**src/rtl/gate_truth_table_sequencer_if.sv**
```systemverilog
// Bundle between the truth-table sequencer and its environment: run control,
// gate-unit stimulus/response and the captured results.
interface gate_truth_table_sequencer_if;
  logic        start;
  logic [5:0]  y_in;
  logic        gate_a;
  logic        gate_b;
  logic        busy;
  logic        done;
  logic        pass;
  logic [5:0]  fail_mask;
  logic [23:0] table_out;

  modport master (
    output start, y_in,
    input  gate_a, gate_b, busy, done, pass, fail_mask, table_out
  );

  modport slave (
    input  start, y_in,
    output gate_a, gate_b, busy, done, pass, fail_mask, table_out
  );
endinterface

```
**src/rtl/gate_truth_table_sequencer.sv**
```systemverilog
// Self-test sequencer for the two-input gate unit: sweeps {a,b} through 00..11,
// captures the six gate outputs per vector and checks them against a golden table.
module gate_truth_table_sequencer #(
  parameter int unsigned SETTLE_CYCLES = 2,
  parameter logic [23:0] EXPECTED      = 24'h8D65AC
) (
  input logic                          clk,
  input logic                          rst_n,
  gate_truth_table_sequencer_if.slave  bus
);
  localparam int unsigned CNT_W = 8;
  localparam int unsigned K_W   = 2;
  localparam int unsigned Y_W   = 6;
  localparam int unsigned TBL_W = 24;
  localparam int unsigned NVEC  = 4;
  localparam logic [CNT_W-1:0] CNT_LAST = CNT_W'(SETTLE_CYCLES - 1);
  localparam logic [K_W-1:0]   K_LAST   = K_W'(NVEC - 1);

  typedef enum logic [1:0] {IDLE, SETTLE, CHECK} state_e;

  state_e             state_q, state_d;
  logic [K_W-1:0]     k_q, k_d;
  logic [CNT_W-1:0]   cnt_q, cnt_d;
  logic [TBL_W-1:0]   table_q, table_d;
  logic [Y_W-1:0]     fail_q, fail_d;
  logic               pass_q, pass_d;
  logic               done_q, done_d;
  logic               busy_q, busy_d;
  logic               gate_a_q, gate_a_d;
  logic               gate_b_q, gate_b_d;
  logic               capture_c;
  logic [Y_W-1:0]     mismatch_c;

  assign capture_c = (state_q == SETTLE) && (cnt_q == CNT_LAST);

  // State register and all datapath flops
  always_ff @(posedge clk or negedge rst_n) begin
    if (!rst_n) begin
      state_q  <= IDLE;
      k_q      <= '0;
      cnt_q    <= '0;
      table_q  <= '0;
      fail_q   <= '0;
      pass_q   <= 1'b0;
      done_q   <= 1'b0;
      busy_q   <= 1'b0;
      gate_a_q <= 1'b0;
      gate_b_q <= 1'b0;
    end else begin
      state_q  <= state_d;
      k_q      <= k_d;
      cnt_q    <= cnt_d;
      table_q  <= table_d;
      fail_q   <= fail_d;
      pass_q   <= pass_d;
      done_q   <= done_d;
      busy_q   <= busy_d;
      gate_a_q <= gate_a_d;
      gate_b_q <= gate_b_d;
    end
  end

  // Next-state logic
  always_comb begin
    state_d = state_q;
    case (state_q)
      IDLE:    if (bus.start) state_d = SETTLE;
      SETTLE:  if (capture_c && (k_q == K_LAST)) state_d = CHECK;
      CHECK:   state_d = IDLE;
      default: state_d = IDLE;
    endcase
  end

  // Per-gate mismatch accumulated over all four captured vectors
  always_comb begin
    mismatch_c = '0;
    for (int unsigned i = 0; i < NVEC; i++) begin
      mismatch_c = mismatch_c | (table_q[i*Y_W +: Y_W] ^ EXPECTED[i*Y_W +: Y_W]);
    end
  end

  // Output and datapath next values
  always_comb begin
    k_d     = k_q;
    cnt_d   = cnt_q;
    table_d = table_q;
    fail_d  = fail_q;
    pass_d  = pass_q;
    done_d  = 1'b0;
    busy_d  = busy_q;
    case (state_q)
      IDLE: begin
        busy_d = 1'b0;
        if (bus.start) begin
          k_d     = '0;
          cnt_d   = '0;
          table_d = '0;
          fail_d  = '0;
          pass_d  = 1'b0;
          busy_d  = 1'b1;
        end
      end
      SETTLE: begin
        cnt_d = cnt_q + CNT_W'(1);
        if (capture_c) begin
          cnt_d = '0;
          for (int unsigned i = 0; i < NVEC; i++) begin
            if (k_q == K_W'(i)) table_d[i*Y_W +: Y_W] = bus.y_in;
          end
          if (k_q != K_LAST) k_d = k_q + K_W'(1);
        end
      end
      CHECK: begin
        fail_d = mismatch_c;
        pass_d = (mismatch_c == '0);
        done_d = 1'b1;
        busy_d = 1'b0;
      end
      default: ;
    endcase
    // Stimulus follows the vector index while a run is active, parks at 00 otherwise
    {gate_a_d, gate_b_d} = (state_d == IDLE) ? 2'b00 : k_d;
  end

  assign bus.gate_a    = gate_a_q;
  assign bus.gate_b    = gate_b_q;
  assign bus.busy      = busy_q;
  assign bus.done      = done_q;
  assign bus.pass      = pass_q;
  assign bus.fail_mask = fail_q;
  assign bus.table_out = table_q;
endmodule

```
**src/flat_wrapper.sv**
```systemverilog
// flat-port wrapper written by rule: the top's interface ports become plain ports
module gate_truth_table_sequencer_flat 
#(
  parameter int unsigned SETTLE_CYCLES = 2,
  parameter logic [23:0] EXPECTED      = 24'h8D65AC
)
  (clk, rst_n, bus_start, bus_y_in, bus_gate_a, bus_gate_b, bus_busy, bus_done, bus_pass, bus_fail_mask, bus_table_out);
  gate_truth_table_sequencer_if bus_i ();
  input logic clk;
  input logic rst_n;
  input wire logic [$bits(bus_i.start)-1:0] bus_start;
  input wire logic [$bits(bus_i.y_in)-1:0] bus_y_in;
  output wire logic [$bits(bus_i.gate_a)-1:0] bus_gate_a;
  output wire logic [$bits(bus_i.gate_b)-1:0] bus_gate_b;
  output wire logic [$bits(bus_i.busy)-1:0] bus_busy;
  output wire logic [$bits(bus_i.done)-1:0] bus_done;
  output wire logic [$bits(bus_i.pass)-1:0] bus_pass;
  output wire logic [$bits(bus_i.fail_mask)-1:0] bus_fail_mask;
  output wire logic [$bits(bus_i.table_out)-1:0] bus_table_out;
  assign bus_i.start = bus_start;
  assign bus_i.y_in = bus_y_in;
  assign bus_gate_a = bus_i.gate_a;
  assign bus_gate_b = bus_i.gate_b;
  assign bus_busy = bus_i.busy;
  assign bus_done = bus_i.done;
  assign bus_pass = bus_i.pass;
  assign bus_fail_mask = bus_i.fail_mask;
  assign bus_table_out = bus_i.table_out;
  gate_truth_table_sequencer #(.SETTLE_CYCLES(SETTLE_CYCLES), .EXPECTED(EXPECTED)) u_core (.clk(clk), .rst_n(rst_n), .bus(bus_i));
endmodule
```
**config.mk**
```make
export PLATFORM = asap7
export DESIGN_NAME = gate_truth_table_sequencer_flat
export DESIGN_NICKNAME = d
export VERILOG_FILES = /design/src/rtl/gate_truth_table_sequencer_if.sv /design/src/rtl/gate_truth_table_sequencer.sv /design/src/flat_wrapper.sv
export SDC_FILE = /design/constraint.sdc
export NUM_CORES = 1
export LEC_CHECK = 0
export BUFFER_PORTS_ARGS = -buffer_cell BUFx2_ASAP7_75t_R
export CAP_MARGIN = 20
export CORE_UTILIZATION = 51
export CORNER = TC
export DETAILED_ROUTE_END_ITERATION = 16
export HOLD_SLACK_MARGIN = 3.0
export PLACE_DENSITY_LB_ADDON = 0.05
export SLEW_MARGIN = 15
export SYNTH_ARGS = -nofsm -noshare
export SYNTH_HDL_FRONTEND = slang
export SYNTH_SLANG_ARGS = --single-unit
```
**constraint.sdc**
```tcl
# times in ps, capacitances in fF
create_clock -name clk -period 260 [get_ports clk]
set_clock_uncertainty 15 [all_clocks]
set_input_delay 13 -clock clk [delete_from_list [all_inputs] [get_ports clk]]
set_output_delay 13 -clock clk [all_outputs]
set_load 5 [all_outputs]
```
**asap7_excerpts/config.mk**
```make
# Some lines of asap7/config.mk
# The design's config.mk overrides what is set with ?=.
export DONT_USE_CELLS          = *x1p*_ASAP7* *xp*_ASAP7*
export DONT_USE_CELLS          += SDF* ICG*
export IO_PLACER_H             ?= M4
export IO_PLACER_V             ?= M5
export MIN_ROUTING_LAYER       ?= M2
export MIN_CLK_ROUTING_LAYER   ?= M4
export MAX_ROUTING_LAYER       ?= M7
```
**asap7_excerpts/tech.lef**
```lef
# Some lines of asap7/lef/asap7_tech_1x_201209.lef
LAYER M1
  TYPE ROUTING ;
  DIRECTION VERTICAL ;
  PITCH 0.036 ;
  WIDTH 0.018 ;
END M1
LAYER M2
  TYPE ROUTING ;
  DIRECTION HORIZONTAL ;
  WIDTH 0.018 ;
  PITCH 0.045 0.036 ;
END M2
LAYER M3
  TYPE ROUTING ;
  DIRECTION VERTICAL ;
  PITCH 0.036 ;
  WIDTH 0.018 ;
END M3
LAYER M4
  TYPE ROUTING ;
  DIRECTION HORIZONTAL ;
  PITCH 0.048 ;
  WIDTH 0.024 ;
END M4
LAYER M5
  TYPE ROUTING ;
  DIRECTION VERTICAL ;
  PITCH 0.048 ;
  WIDTH 0.024 ;
END M5
LAYER M6
  TYPE ROUTING ;
  DIRECTION HORIZONTAL ;
  PITCH 0.064 ;
  WIDTH 0.032 ;
END M6
LAYER M7
  TYPE ROUTING ;
  DIRECTION VERTICAL ;
  PITCH 0.064 ;
  WIDTH 0.032 ;
  TYPE ROUTING ;
  DIRECTION VERTICAL ;
END M7
# Some lines of asap7/lef/asap7sc7p5t_28_R_1x_220121a.lef
SITE asap7sc7p5t
  CLASS CORE ;
  SIZE 0.054 BY 0.270 ;
END asap7sc7p5t
```
**asap7_excerpts/setRC.tcl**
```tcl
# Some lines of asap7/setRC.tcl
# Resistance in kohm and capacitance in fF, per um of wire. Final timing uses extracted values instead.
set_layer_rc -layer M2 -resistance 4.62311E-02 -capacitance 1.84542E-01
set_layer_rc -layer M3 -resistance 3.63251E-02 -capacitance 1.53955E-01
set_layer_rc -layer M4 -resistance 2.03083E-02 -capacitance 1.89434E-01
set_layer_rc -layer M5 -resistance 1.93005E-02 -capacitance 1.71593E-01
set_layer_rc -layer M6 -resistance 1.18619E-02 -capacitance 1.76146E-01
set_layer_rc -layer M7 -resistance 1.25311E-02 -capacitance 1.47030E-01
set_wire_rc -signal -resistance 3.23151E-02 -capacitance 1.73323E-01
set_wire_rc -clock -resistance 5.13971E-02 -capacitance 1.44549E-01
```
**asap7_excerpts/cells.lib**
```liberty
/* Parts of the Liberty data used for synthesis and timing (excerpt, values as in the source).
   Cells: for some kinds of gate, the type with the most total area after synthesis of run 1. It
   also covers part of the worst setup path after layout of run 1. Delay tables are given for some
   arcs of that path, cut to the rows and columns near its slews and loads. Further tables are
   examples, with their first few index points only. Units and nominal conditions, the same in each
   file, are given once. Everything else is left out. */
/* asap7/lib/NLDM/asap7sc7p5t_AO_RVT_TT_nldm_211120.lib.gz */
library (asap7sc7p5t_AO_RVT_TT_nldm_211120) {
  delay_model : table_lookup;
  capacitive_load_unit (1,ff);
  leakage_power_unit : "1pW";
  time_unit : "1ps";
  voltage_unit : "1V";
  input_threshold_pct_fall : 50;
  input_threshold_pct_rise : 50;
  nom_temperature : 25;
  nom_voltage : 0.7;
  output_threshold_pct_fall : 50;
  output_threshold_pct_rise : 50;
  slew_lower_threshold_pct_fall : 10;
  slew_lower_threshold_pct_rise : 10;
  slew_upper_threshold_pct_fall : 90;
  slew_upper_threshold_pct_rise : 90;
  operating_conditions (PVT_0P7V_25C) {
    process : 1;
    temperature : 25;
    voltage : 0.7;
  }
  lu_table_template (delay_template_7x7_x1) {
    variable_1 : input_net_transition;
    variable_2 : total_output_net_capacitance;
  }
  cell (AO21x2_ASAP7_75t_R) {
    area : 0.10206;
    pin (Y) {
      direction : output;
      function : "(A1 * A2) + (B)";
      max_capacitance : 92.16;
      timing () {
        related_pin : "A1";
        timing_sense : positive_unate;
        timing_type : combinational;
        cell_rise (delay_template_7x7_x1) {
          index_1 ("20, 40");
          index_2 ("1.44, 2.88");
          values ( \
            "23.6579, 27.293", \
            "27.4792, 31.2099" \
          );
        }
      }
    }
    pin (A1) {
      direction : input;
      capacitance : 0.556339;
    }
    pin (A2) {
      direction : input;
      capacitance : 0.5718;
    }
    pin (B) {
      direction : input;
      capacitance : 0.572446;
    }
  }
  cell (AO32x1_ASAP7_75t_R) {
    area : 0.11664;
    leakage_power () {
      value : 118.948;
    }
    pin (Y) {
      direction : output;
      function : "(A1 * A2 * A3) + (B1 * B2)";
      max_capacitance : 46.08;
    }
    pin (A1) {
      direction : input;
      capacitance : 0.502399;
    }
    pin (A2) {
      direction : input;
      capacitance : 0.416872;
    }
    pin (A3) {
      direction : input;
      capacitance : 0.465327;
    }
    pin (B1) {
      direction : input;
      capacitance : 0.443051;
    }
    pin (B2) {
      direction : input;
      capacitance : 0.401133;
    }
  }
}
/* asap7/lib/NLDM/asap7sc7p5t_INVBUF_RVT_TT_nldm_220122.lib.gz */
library (asap7sc7p5t_INVBUF_RVT_TT_nldm_211120) {
  cell (INVx1_ASAP7_75t_R) {
    area : 0.04374;
    leakage_power () {
      value : 51.1588;
    }
    pin (Y) {
      direction : output;
      function : "!A";
      max_capacitance : 46.08;
    }
    pin (A) {
      direction : input;
      capacitance : 0.619928;
    }
  }
}
/* asap7/lib/NLDM/asap7sc7p5t_OA_RVT_TT_nldm_211120.lib.gz */
library (asap7sc7p5t_OA_RVT_TT_nldm_211120) {
  cell (OAI22x1_ASAP7_75t_R) {
    area : 0.1458;
    leakage_power () {
      value : 175.944;
    }
    pin (Y) {
      direction : output;
      function : "(!A1 * !A2) + (!B1 * !B2)";
      max_capacitance : 46.08;
    }
    pin (A1) {
      direction : input;
      capacitance : 1.07027;
    }
    pin (A2) {
      direction : input;
      capacitance : 1.2082;
    }
    pin (B1) {
      direction : input;
      capacitance : 0.978748;
    }
    pin (B2) {
      direction : input;
      capacitance : 1.12179;
    }
  }
}
/* asap7/lib/NLDM/asap7sc7p5t_SEQ_RVT_TT_nldm_220123.lib */
library (asap7sc7p5t_SEQ_RVT_TT_nldm_220123) {
  lu_table_template (delay_template_7x7) {
    variable_1 : input_net_transition;
    variable_2 : total_output_net_capacitance;
  }
  power_lut_template (passive_power_template_7x1) {
    variable_1 : input_transition_time;
  }
  cell (DFFASRHQNx1_ASAP7_75t_R) {
    area : 0.37908;
    leakage_power () {
      value : 288.555;
    }
    pin (QN) {
      direction : output;
      function : "IQN";
      max_capacitance : 46.08;
      timing () {
        related_pin : "CLK";
        timing_sense : non_unate;
        timing_type : rising_edge;
        cell_rise (delay_template_7x7) {
          index_1 ("20, 40, 80, 160");
          index_2 ("1.44, 2.88");
          values ( \
            "61.5683, 70.0939", \
            "67.1315, 75.668", \
            "75.034, 83.5705", \
            "85.7686, 94.3048" \
          );
        }
      }
    }
    pin (CLK) {
      direction : input;
      capacitance : 0.462899;
      internal_power () {
        when : "(!D * !RESETN * !SETN * !QN)";
        rise_power (passive_power_template_7x1) {
          index_1 ("5, 10, 20");
          values ( \
            "0.267014, 0.264108, 0.259228" \
          );
        }
      }
    }
    pin (D) {
      direction : input;
      capacitance : 0.561679;
    }
    pin (RESETN) {
      direction : input;
      capacitance : 0.73979;
    }
    pin (SETN) {
      direction : input;
      capacitance : 1.07945;
    }
    ff (IQN,IQNN) {
      clear : "!SETN";
      clocked_on : "CLK";
      next_state : "!D";
      preset : "!RESETN";
    }
  }
}
/* asap7/lib/NLDM/asap7sc7p5t_SIMPLE_RVT_TT_nldm_211120.lib.gz */
library (asap7sc7p5t_SIMPLE_RVT_TT_nldm_211120) {
  lu_table_template (delay_template_7x7_x1) {
    variable_1 : input_net_transition;
    variable_2 : total_output_net_capacitance;
  }
  cell (AND4x1_ASAP7_75t_R) {
    area : 0.10206;
    leakage_power () {
      value : 92.1278;
    }
    pin (Y) {
      direction : output;
      function : "(A * B * C * D)";
      max_capacitance : 46.08;
      timing () {
        related_pin : "D";
        timing_sense : positive_unate;
        timing_type : combinational;
        cell_rise (delay_template_7x7_x1) {
          index_1 ("20, 40");
          index_2 ("0.72, 1.44, 2.88");
          values ( \
            "32.0554, 36.2086, 43.1849", \
            "34.6562, 38.8643, 45.865" \
          );
        }
      }
    }
    pin (A) {
      direction : input;
      capacitance : 0.59462;
    }
    pin (B) {
      direction : input;
      capacitance : 0.552521;
    }
    pin (C) {
      direction : input;
      capacitance : 0.549304;
    }
    pin (D) {
      direction : input;
      capacitance : 0.567779;
    }
  }
  cell (AND4x2_ASAP7_75t_R) {
    area : 0.11664;
    pin (Y) {
      direction : output;
      function : "(A * B * C * D)";
      max_capacitance : 92.16;
      timing () {
        related_pin : "A";
        timing_sense : positive_unate;
        timing_type : combinational;
        cell_rise (delay_template_7x7_x1) {
          index_1 ("10, 20, 40, 80");
          index_2 ("1.44, 2.88, 5.76");
          values ( \
            "33.7858, 38.5448, 46.2172", \
            "36.3414, 41.0881, 48.7521", \
            "42.2259, 46.9299, 54.574", \
            "51.1728, 55.9796, 63.7898" \
          );
        }
      }
    }
    pin (A) {
      direction : input;
      capacitance : 0.594102;
    }
    pin (B) {
      direction : input;
      capacitance : 0.551155;
    }
    pin (C) {
      direction : input;
      capacitance : 0.548683;
    }
    pin (D) {
      direction : input;
      capacitance : 0.565816;
    }
  }
  cell (AND5x2_ASAP7_75t_R) {
    area : 0.2916;
    pin (Y) {
      direction : output;
      function : "(A * B * C * D * E)";
      max_capacitance : 368.64;
      timing () {
        related_pin : "A";
        timing_sense : positive_unate;
        timing_type : combinational;
        cell_rise (delay_template_7x7_x1) {
          index_1 ("10, 20, 40");
          index_2 ("5.76, 11.52");
          values ( \
            "41.8915, 55.0147", \
            "44.4316, 57.5527", \
            "49.6439, 62.7657" \
          );
        }
      }
    }
    pin (A) {
      direction : input;
      capacitance : 0.997415;
    }
    pin (B) {
      direction : input;
      capacitance : 0.948971;
    }
    pin (C) {
      direction : input;
      capacitance : 0.977818;
    }
    pin (D) {
      direction : input;
      capacitance : 0.947618;
    }
    pin (E) {
      direction : input;
      capacitance : 0.934934;
    }
  }
}
```
# Cells and area after synthesis of run 1, for the excerpt's cell types
# synth_cells_by_type
lib_cell,n,area_um2
DFFASRHQNx1,47,17.817
AO32x1,19,2.216
INVx1,47,2.056
OAI22x1,9,1.312
AND4x1,11,1.123
AO21x2,6,0.612
AND5x2,1,0.292
AND4x2,1,0.117
other types (21),76,7.407
total,217,32.951

# Slew, load and delay along the final worst setup path of run 1
# Extracted parasitics: loads include the wires, and delays are computed at the effective capacitance, not at the whole load.
# layout_launch
kind,flip-flop to flip-flop
launch_clock_arrival_ps,57.2
# layout_arcs
lib_cell,pins,edge_in_out,wire_delay_in_ps,input_slew_ps,load_cap_fF,cell_delay_ps,out_arrival_ps
DFFASRHQNx1,CLK->QN,rise->rise,0.0,43.8,2.80,75.8,132.9
AND4x1,D->Y,rise->rise,0.5,39.1,1.19,37.3,170.7
AND5x2,A->Y,rise->rise,0.1,19.0,5.85,44.0,214.8
AND4x2,A->Y,rise->rise,0.7,36.7,5.18,51.9,267.4
AO21x2,A1->Y,rise->rise,0.4,34.4,0.62,24.3,292.1
# layout_capture
t_arrival_ps,292.1
required_time_ps,288.2
path_slack_ps,-3.9

==> results of run 1 <==
[flip-flops by register name (all words and copies together), names as in the netlist]
signal                flops
u_core.bus.gate_b         1
u_core.k_q                2
u_core.bus.fail_mask      6
u_core.bus.pass           1
u_core.state_q            2
u_core.cnt_q              8
u_core.bus.table_out     24
u_core.bus.done           1
u_core.bus.busy           1
u_core.bus.gate_a         1
[power by group through the flow]
stage	Sequential [mW]	Combinational [mW]	Clock, mW
final	0.325	0.589	0.0977
after global routing	0.329	0.611	0.103
after CTS	0.323	0.573	0.0974
after detailed placement	0.333	0.552	0
after global placement	0.332	0.548	0
after floorplan	0.332	0.396	0
[layout by cell type, fill, tap and decap left out, types with 5 or more instances in the layout]
cell,count
AND3x1,10
AND4x1,11
AO21x1,11
AO21x2,6
AO32x1,19
BUFx2,70
BUFx3,24
BUFx6f,5
DFFASRHQNx1,47
INVx1,45
NOR2x1,7
OA211x2,8
OA21x2,7
OAI22x1,9
OR3x1,5
TIEHIx1,47
[cells in the mapped netlist]
cell type	n	area, um^2
AND4x2	1	0.117
INVx1	47	2.06
AND5x1	1	0.117
BUFx3	1	0.0875
OR3x1	5	0.437
AND3x1	11	0.962
DFFASRHQNx1	47	17.8
AO21x1	11	0.962
OA21x2	7	0.714
BUFx6f	1	0.146
AO21x2	6	0.612
OR4x2	1	0.117
AOI211x1	2	0.350
AOI22x1	1	0.146
OR4x1	3	0.306
OA211x2	8	0.933
OR5x1	1	0.117
NAND2x2	1	0.146
AND4x1	11	1.12
AND2x2	2	0.175
OAI22x1	9	1.31
XOR2x2	1	0.160
NAND2x1	4	0.350
NOR2x1	7	0.612
TIEHIx1	1	0.0437
BUFx2	6	0.437
OR2x2	1	0.0875
AO32x1	19	2.22
AND5x2	1	0.292
[through the flow]
step | instances | setup slack (ps) | util, % | hold slack [ps] | total power, mW
floorplan | 263 | -1.79 | - | -23.2 | 0.728
global placement | 375 | -0.833 | 65.6 | 29.5 | 0.880
detailed placement | 375 | -2.52 | 65.6 | 29.9 | 0.885
CTS | 410 | -1.38 | 69.8 | 6.08 | 0.994
global route | 415 | -7.72 | 70.6 | 5.68 | 1.04
finish | 415 | -3.92 | 70.6 | 2.88 | 1.01
[worst paths after layout]
kind                       slack [ps]                        to               startpoint  cells after the start
setup reg to reg                   -4  u_core.bus.table_out[18]          u_core.cnt_q[7]                      4
setup / recovery                   -4  u_core.bus.table_out[18]          u_core.cnt_q[7]                      4
hold / removal                      3   u_core.bus.table_out[7]                    rst_n                      3
min in group clk                    7  u_core.bus.table_out[12]              bus_y_in[0]                      5
hold reg to reg                    40   u_core.bus.fail_mask[2]  u_core.bus.fail_mask[2]                      1
max in group asynchronous         181         u_core.state_q[0]                    rst_n                      3
[per-layer routing]
layer	track usage (%)	vias up	wire, um
M1	-	1003	-
M2	22.9	1483	255
M6	0	0	0
M5	3.11	0	26
M3	17.7	229	361
M7	0	-	0
M4	2.86	28	116
[cell type report]
cell class              count  area, um^2  share of cell area (%)
inverters                  47        2.10                    4.75
clock inverters             3       0.233                   0.528
repair buffers             94        7.57                    17.1
tie cells                  47        2.06                    4.65
clock buffers               5       0.365                   0.825
flip-flops and latches     47        17.8                    40.3
well taps                  58        1.69                    3.83
multi-input cells         114        12.4                    28.0
[worst reg2reg max path: stages (launching register included)]
cell and delay (ps):
DFFASRHQNx1 76, AND4x1 38, AND5x2 44, AND4x2 53
AO21x2 25
[logic make-up (layout without fill, tap and decap cells)]
family                 after synthesis  in the layout  share of synthesized area [%]
XOR/XNOR                             1              1                          0.487
other                                1             47                          0.133
flip-flops                          47             47                           54.1
buffers and inverters               55            149                           8.27
AO/OA/AOI/OAI                       63             63                           22.0
AND/OR/NAND/NOR                     50             50                           15.0
[repair_timing]
action | 4_1_cts | 5_1_grt
gates resized for setup | 2 | 2
setup buffers | 5 | 5
endpoints found under the setup margin | 26 | 28
hold endpoints to repair | 82 | 0
pin swaps | 6 | 4
hold buffers | 22 | 0
cloned | 0 | 0
==> run metrics, run 1 <==
ANT nets after route=0; synthesized area per cell=0.152 um^2; Startpoint Class=flop; Clock Latency Late Sink=60 ps; Via density=6.61; # rows=29; PwrDens=22900 nW/um^2; total CTS buffers=5; total number of vias=2743; Peak Freq=3790 MHz; die area=101 um^2; routed wire length=760 um; Final setup viols=9; CTS tree=built; P_leak=32.3 nW; vias in the first global route=2444; Core ar.=62.6 um^2; DR pass1 iterations=3; Cells after Synth=217; WL/cell=1.83 um; #FFs+latches synth=47; share of post-route cells with drive strength above 1=37.5%; CP Class=reg2reg; sw power=0.451 mW; setup TNS=-22.7 ps; CTS max path bufs=2; sequential fraction of the synthesis area=54.1%; Setup WS post-layout=-3.92 ps; CTS clk-pin slew, worst paths=47 ps; slowest CP cell=DFFASRHQNx1; Initial Util=52.7%; VDD IR max=4300 uV; area grow syn2layout=34.2%; CP top delay family=simple AND/OR/NAND/NOR gates; failing checks=negative setup slack; first-pass GRT wire length=1.20 mm; grt ovf=0; clk root buf=BUFx2; largest fanout on the critical path=7; Fin. Hold Viols=0; measured slew at the worst slew-check pin=205 ps; Initial DRC Count=52; Max transition margin=35.9%; Final Cycle Share=102%; Die Height=10.0 um; CTS sink cnt=47; sw frac=44.6%; Hold/Removal Path Class=in2async; status=complete, but fails checks; Final min period=264 ps; largest net degree at the start of global routing=48; Clk pwr share=9.7%; Post-layout nets=365; # diodes=0; crit-path cells=AND4x1, AND5x2, AND4x2, AO21x2; Finished Cell Area=44.2 um^2; sequential power share=32.1%; GRT Overall Usage=9.47%; Slew Limit Fails=0; synthesized cell area=33.0 um^2; Pint=0.560 mW; YS warnings=1; drt drc=0; number of fill cells=340; unrepaired setup endpoints after global routing=yes; Buffers on Ports=43; Logic pwr share=58.2%; Crit. End Element=flop; Max-Cap Viols=0; Buf/Inv on CP=0; Worst EP required=288 ps; Max stage delay on crit path=76 ps; CTS H-Tree Depth=2; post-detail-place hpwl=525 um; Cell variety after synth=29; I/O pin total=44; Die Wd=10.0 um; crit path DAT=292 ps; GPL Wtd Cong=0.536; area of placed instances=41.0 um^2
Note: power is estimated with default switching activity, not from simulation.
==> run 2, diff against run 1 <==
--- a/config.mk
+++ b/config.mk
@@ -7,6 +7,7 @@
 export LEC_CHECK = 0
 export BUFFER_PORTS_ARGS = -buffer_cell BUFx2_ASAP7_75t_R
 export CAP_MARGIN = 20
+export CORE_MARGIN = 2
 export CORE_UTILIZATION = 51
 export CORNER = TC
 export DETAILED_ROUTE_END_ITERATION = 16
==> run 2 against run 1 <==
Against the previous run:
- the flow still finishes with violations (negative setup slack)
- critical path depth unchanged
- critical endpoint is now u_core.bus.table_out[19]
- clock-buffer cell count up 3
- first-iteration DRC count up 120%
- critical path type unchanged
- highest routed layer unchanged
- cell count down 0.96%
- sequential power about the same
- sequential share of layout area up 0.31 points
==> run metrics, run 2 (synthesized netlist as in run 1, its figures left out) <==
number of fill cells=337; # diodes=0; crit path DAT=296 ps; total CTS buffers=5; CTS sink cnt=47; CTS H-Tree Depth=2; post-detail-place hpwl=569 um; Max transition margin=37.2%; Die Wd=12.0 um; Clock Latency Late Sink=56 ps; Slew Limit Fails=0; Hold/Removal Path Class=in2async; measured slew at the worst slew-check pin=201 ps; clk root buf=BUFx2; crit-path cells=INVx1, AND5x2, AND4x2, AO21x2; GPL Wtd Cong=0.543; CP top delay family=simple AND/OR/NAND/NOR gates; Initial DRC Count=112; VDD IR max=4510 uV; first-pass GRT wire length=1.25 mm; drt drc=0; area grow syn2layout=33.1%; Worst EP required=285 ps; Final Cycle Share=104%; most common cell after layout, fill and taps aside=BUFx2; Largest register FFs=24; setup TNS=-112 ps; PwrDens=23000 nW/um^2; Buffers on Ports=43; I/O pin total=44; Final setup viols=24; CTS max path bufs=2; ANT nets after route=0; Placed Cells incl. Taps=376; Initial Util=53.0%; WL/cell=1.89 um; Startpoint Class=flop; CTS clk-pin slew, worst paths=41 ps; Fin. Hold Viols=0; GRT Overall Usage=6.56%; Finished Layout Cells=411; Max stage delay on crit path=82 ps; Setup WS post-layout=-10.9 ps; vias in the first global route=2513; Die Height=12.0 um; DR pass1 iterations=4; total number of vias=2627; Max-Cap Viols=0; largest fanout on the critical path=8; Critical Path Source=u_core.cnt_q[0]; Core Util, Final=70.6%; status=complete, but fails checks; CP Class=reg2reg; Core ar.=62.2 um^2; Via density=6.39; # rows=29; failing checks=negative setup slack; slowest CP cell=DFFASRHQNx1; Peak Freq=3690 MHz; Design Power=1.01 mW; share of post-route cells with drive strength above 1=36.8%; grt ovf=0; die area=145 um^2; Crit. End Element=flop; Post-layout nets=361; Buf/Inv on CP=1; P_leak=31.6 nW; unrepaired setup endpoints after global routing=yes; CTS tree=built; reg2reg start=u_core.cnt_q[0]; most frequent cells in the layout=71 x BUFx2, 47 x DFFASRHQNx1, 47 x TIEHIx1; worst hold margin=8.22 ps; Final min period=271 ps; routed wire length=777 um; largest net degree at the start of global routing=48
run 2: worst min-delay path, stage by stage:
cell and delay, ps:
BUFx2 13, BUFx2 16, BUFx2 84
run 2: worst paths after layout:
| path | slack, ps | depth (start not counted) | to |
|---|---|---|---|
| min | 8 | 3 | u_core.cnt_q[2] |
| max reg2reg | -11 | 4 | u_core.bus.table_out[19] |
| max in group asynchronous | 181 | 3 | u_core.cnt_q[7] |
| min reg2reg | 40 | 1 | u_core.bus.fail_mask[0] |
| min in group clk | 13 | 5 | u_core.bus.fail_mask[1] |
| max | -11 | 4 | u_core.bus.table_out[19] |
run 2: area by class of cell:
cell class                      count  area [um^2]  share of cell area, %
Clock buffer                        8        0.787                   1.79
Sequential cell                    47         17.8                   40.6
Timing Repair Buffer               90         7.04                   16.1
Multi-Input combinational cell    114         12.4                   28.2
Tie cell                           47         2.06                   4.69
Tap cell                           58         1.69                   3.86
Inverter                           47         2.10                   4.79
run 2: repair_timing:
action | 4_1_cts | 5_1_grt
hold buffers | 22 | 0
setup buffers | 4 | 1
hold endpoints to repair | 80 | 0
resized for setup | 1 | 3
pin swaps | 5 | 6
setup endpoints to repair | 27 | 33
run 2: per-layer routing:
layer	GRT usage, %	wire length (um)
M7	0	0
M6	0	0
M5	1.52	19
M4	3.16	107
M3	13.0	381
M2	14.3	268
run 2: report_power, final:
group          internal (mW)  switching (mW)  total, mW
combinational          0.243           0.328      0.571
sequential             0.277          0.0458      0.323
clock                 0.0491          0.0662      0.115
total                  0.569           0.440       1.01
run 2: per-stage QoR:
stage | cell area, um^2 | setup slack [ps]
2_1_floorplan | 35.0 | -1.79
3_3_place_gp | 40.9 | -2.05
3_5_place_dp | 40.9 | -4.90
4_1_cts | 43.7 | -8.35
5_1_grt | 43.9 | -17.7
6_report | 43.9 | -10.9
==> run 3, diff against run 2 <==
--- a/config.mk
+++ b/config.mk
@@ -8,7 +8,7 @@
 export BUFFER_PORTS_ARGS = -buffer_cell BUFx2_ASAP7_75t_R
 export CAP_MARGIN = 20
 export CORE_MARGIN = 2
-export CORE_UTILIZATION = 51
+export CORE_UTILIZATION = 56
 export CORNER = TC
 export DETAILED_ROUTE_END_ITERATION = 16
 export HOLD_SLACK_MARGIN = 3.0
==> constraint.sdc (replaced) <==
# times in ps, capacitances in fF
create_clock -name clk -period 285 [get_ports clk]
set_clock_uncertainty 15 [all_clocks]
set_input_delay 14.25 -clock clk [delete_from_list [all_inputs] [get_ports clk]]
set_output_delay 14.25 -clock clk [all_outputs]
set_load 5 [all_outputs]
==> run 3 against run 2 <==
Against the previous run:
- the flow now finishes without violations
- utilization increased by 5.6 points
- critical endpoint is now u_core.bus.table_out[23]
- critical path type unchanged
- cell area decreased by 3.7%
- critical path depth unchanged
==> run metrics, run 3 (synthesized netlist as in run 1, its figures left out) <==
status=complete, no violations; register area=17.8 um^2; GPL Wtd Cong=0.561; VDD IR max=4020 uV; Die Wd=11.7 um; Core ar.=55.5 um^2; largest fanout on the critical path=10; largest net degree at the start of global routing=48; clk root buf=BUFx2; Initial Util=59.4%; total number of vias=2654; CTS tree=built; post-detail-place hpwl=556 um; DRT M2 WL=247 um; CP Class=reg2reg; Final setup viols=0; I/O pin total=44; total CTS buffers=5; ANT nets after route=0; DR WL M3=384 um; Worst EP required=312 ps; Via density=6.74; Fin. Hold Viols=0; grt ovf=0; Die Height=11.7 um; Final min period=279 ps; share of post-route cells with drive strength above 1=33.5%; reg2reg start=u_core.cnt_q[3]; Crit. End Element=flop; Final Cycle Share=97.8%; drt drc=0; # rows=27; setup TNS=0 ps; Hold/Removal Path Class=in2async; unrepaired setup endpoints after global routing=no; number of fill cells=289; CTS max path bufs=2; r2r setup slk=6 ps; measured slew at the worst slew-check pin=202 ps; Peak Freq=3590 MHz; PwrDens=20600 nW/um^2; dpl ws=13.1 ps; Startpoint Class=flop; CTS sink cnt=47; crit path DAT=306 ps; Post-CTS Setup Bufs=0; Worst R2R End=u_core.bus.table_out[23]; Initial DRC Count=50; die area=136 um^2; P_leak=28.9 nW; Clock Latency Late Sink=57 ps; most frequent cells in the layout=70 x BUFx2, 47 x INVx1, 47 x DFFASRHQNx1, 47 x TIEHIx1, 19 x AO32x1; first-pass GRT wire length=1.22 mm; worst r2r path cells=4; Max transition margin=36.9%; most common cell after layout, fill and taps aside=BUFx2; GRT Overall Usage=6.95%; Critical Path Source=u_core.cnt_q[3]; Slew Limit Fails=0; Buffers on Ports=43; Largest register FFs=24; Finished Cell Area=42.3 um^2; area of the multi-input gates=12.4 um^2; WL M4=117 um; Setup WS post-layout=6.41 ps; Post-layout nets=349; CTS H-Tree Depth=2; worst hold margin=4.09 ps; vias in the first global route=2398; CTS clk-pin slew, worst paths=43 ps; WL/cell=1.93 um; # diodes=0; area of placed instances=40.1 um^2; area grow syn2layout=28.3%; routed wire length=761 um; Max-Cap Viols=0; DR pass1 iterations=4
[run 3: cell count changes in the layout (fill, tap and decap cells not counted), moves of 2 or more]
cell    before  now
BUFx6f       2    0
BUFx8        2    0
BUFx3       23   13
INVx1       45   47
[run 3: per-stage QoR]
stage | util, % | total power, mW | cells
after global routing | 76.1 | 0.902 | 394
final | 76.1 | 0.870 | 394
after global placement | 72.3 | 0.782 | 365
after floorplan | - | 0.664 | 263
after CTS | 76.1 | 0.870 | 394
after detailed placement | 72.3 | 0.787 | 365
[run 3: layer usage]
| metal | track usage (%) | vias up | part of all wire, % |
|---|---|---|---|
| M3 | 13.8 | 233 | 50 |
| M4 | 2.91 | 27 | 15 |
| M1 | - | 970 | - |
| M2 | 15.7 | 1424 | 32 |
| M6 | 0 | 0 | 0 |
| M7 | 0 | - | 0 |
| M5 | 1.39 | 0 | 1.7 |
[run 3: cell type report]
type | instances | area share (%)
sequential | 47 | 42.2
multi-input combinational | 114 | 29.3
timing repair buffer | 78 | 13.9
inverter | 47 | 4.86
tie | 47 | 4.86
tap | 54 | 3.73
clock buffer | 5 | 0.862
clock inverter | 2 | 0.379
[run 3: repair_timing]
item,4_1_cts,5_1_grt
hold buffers,22,0
endpoints found under the hold margin,80,0
resized for setup,0,0
[run 3: worst max-delay path by stage]
| stage | depth (start not counted) | end |
|---|---|---|
| 2_1_floorplan | 4 | u_core.bus.table_out[19] |
| 3_3_place_gp | 4 | u_core.bus.table_out[19] |
| 3_5_place_dp | 4 | u_core.bus.table_out[19] |
| 4_1_cts | 4 | u_core.bus.table_out[21] |
| 5_1_grt | 4 | u_core.bus.table_out[19] |
| 6_report | 4 | u_core.bus.table_out[23] |
[run 3: worst max-delay path: stages, from the launching register on]
cell and delay [ps]:
DFFASRHQNx1 80, AND4x1 37, AND5x2 58, AND4x2 50, AO21x2 23
[run 3: power by group]
group	total, mW	switching (mW)	leakage (nW)	internal [mW]
Clock	0.0837	0.0624	0.520	0.0212
Combinational	0.490	0.291	21.2	0.199
Sequential	0.296	0.0435	7.18	0.253
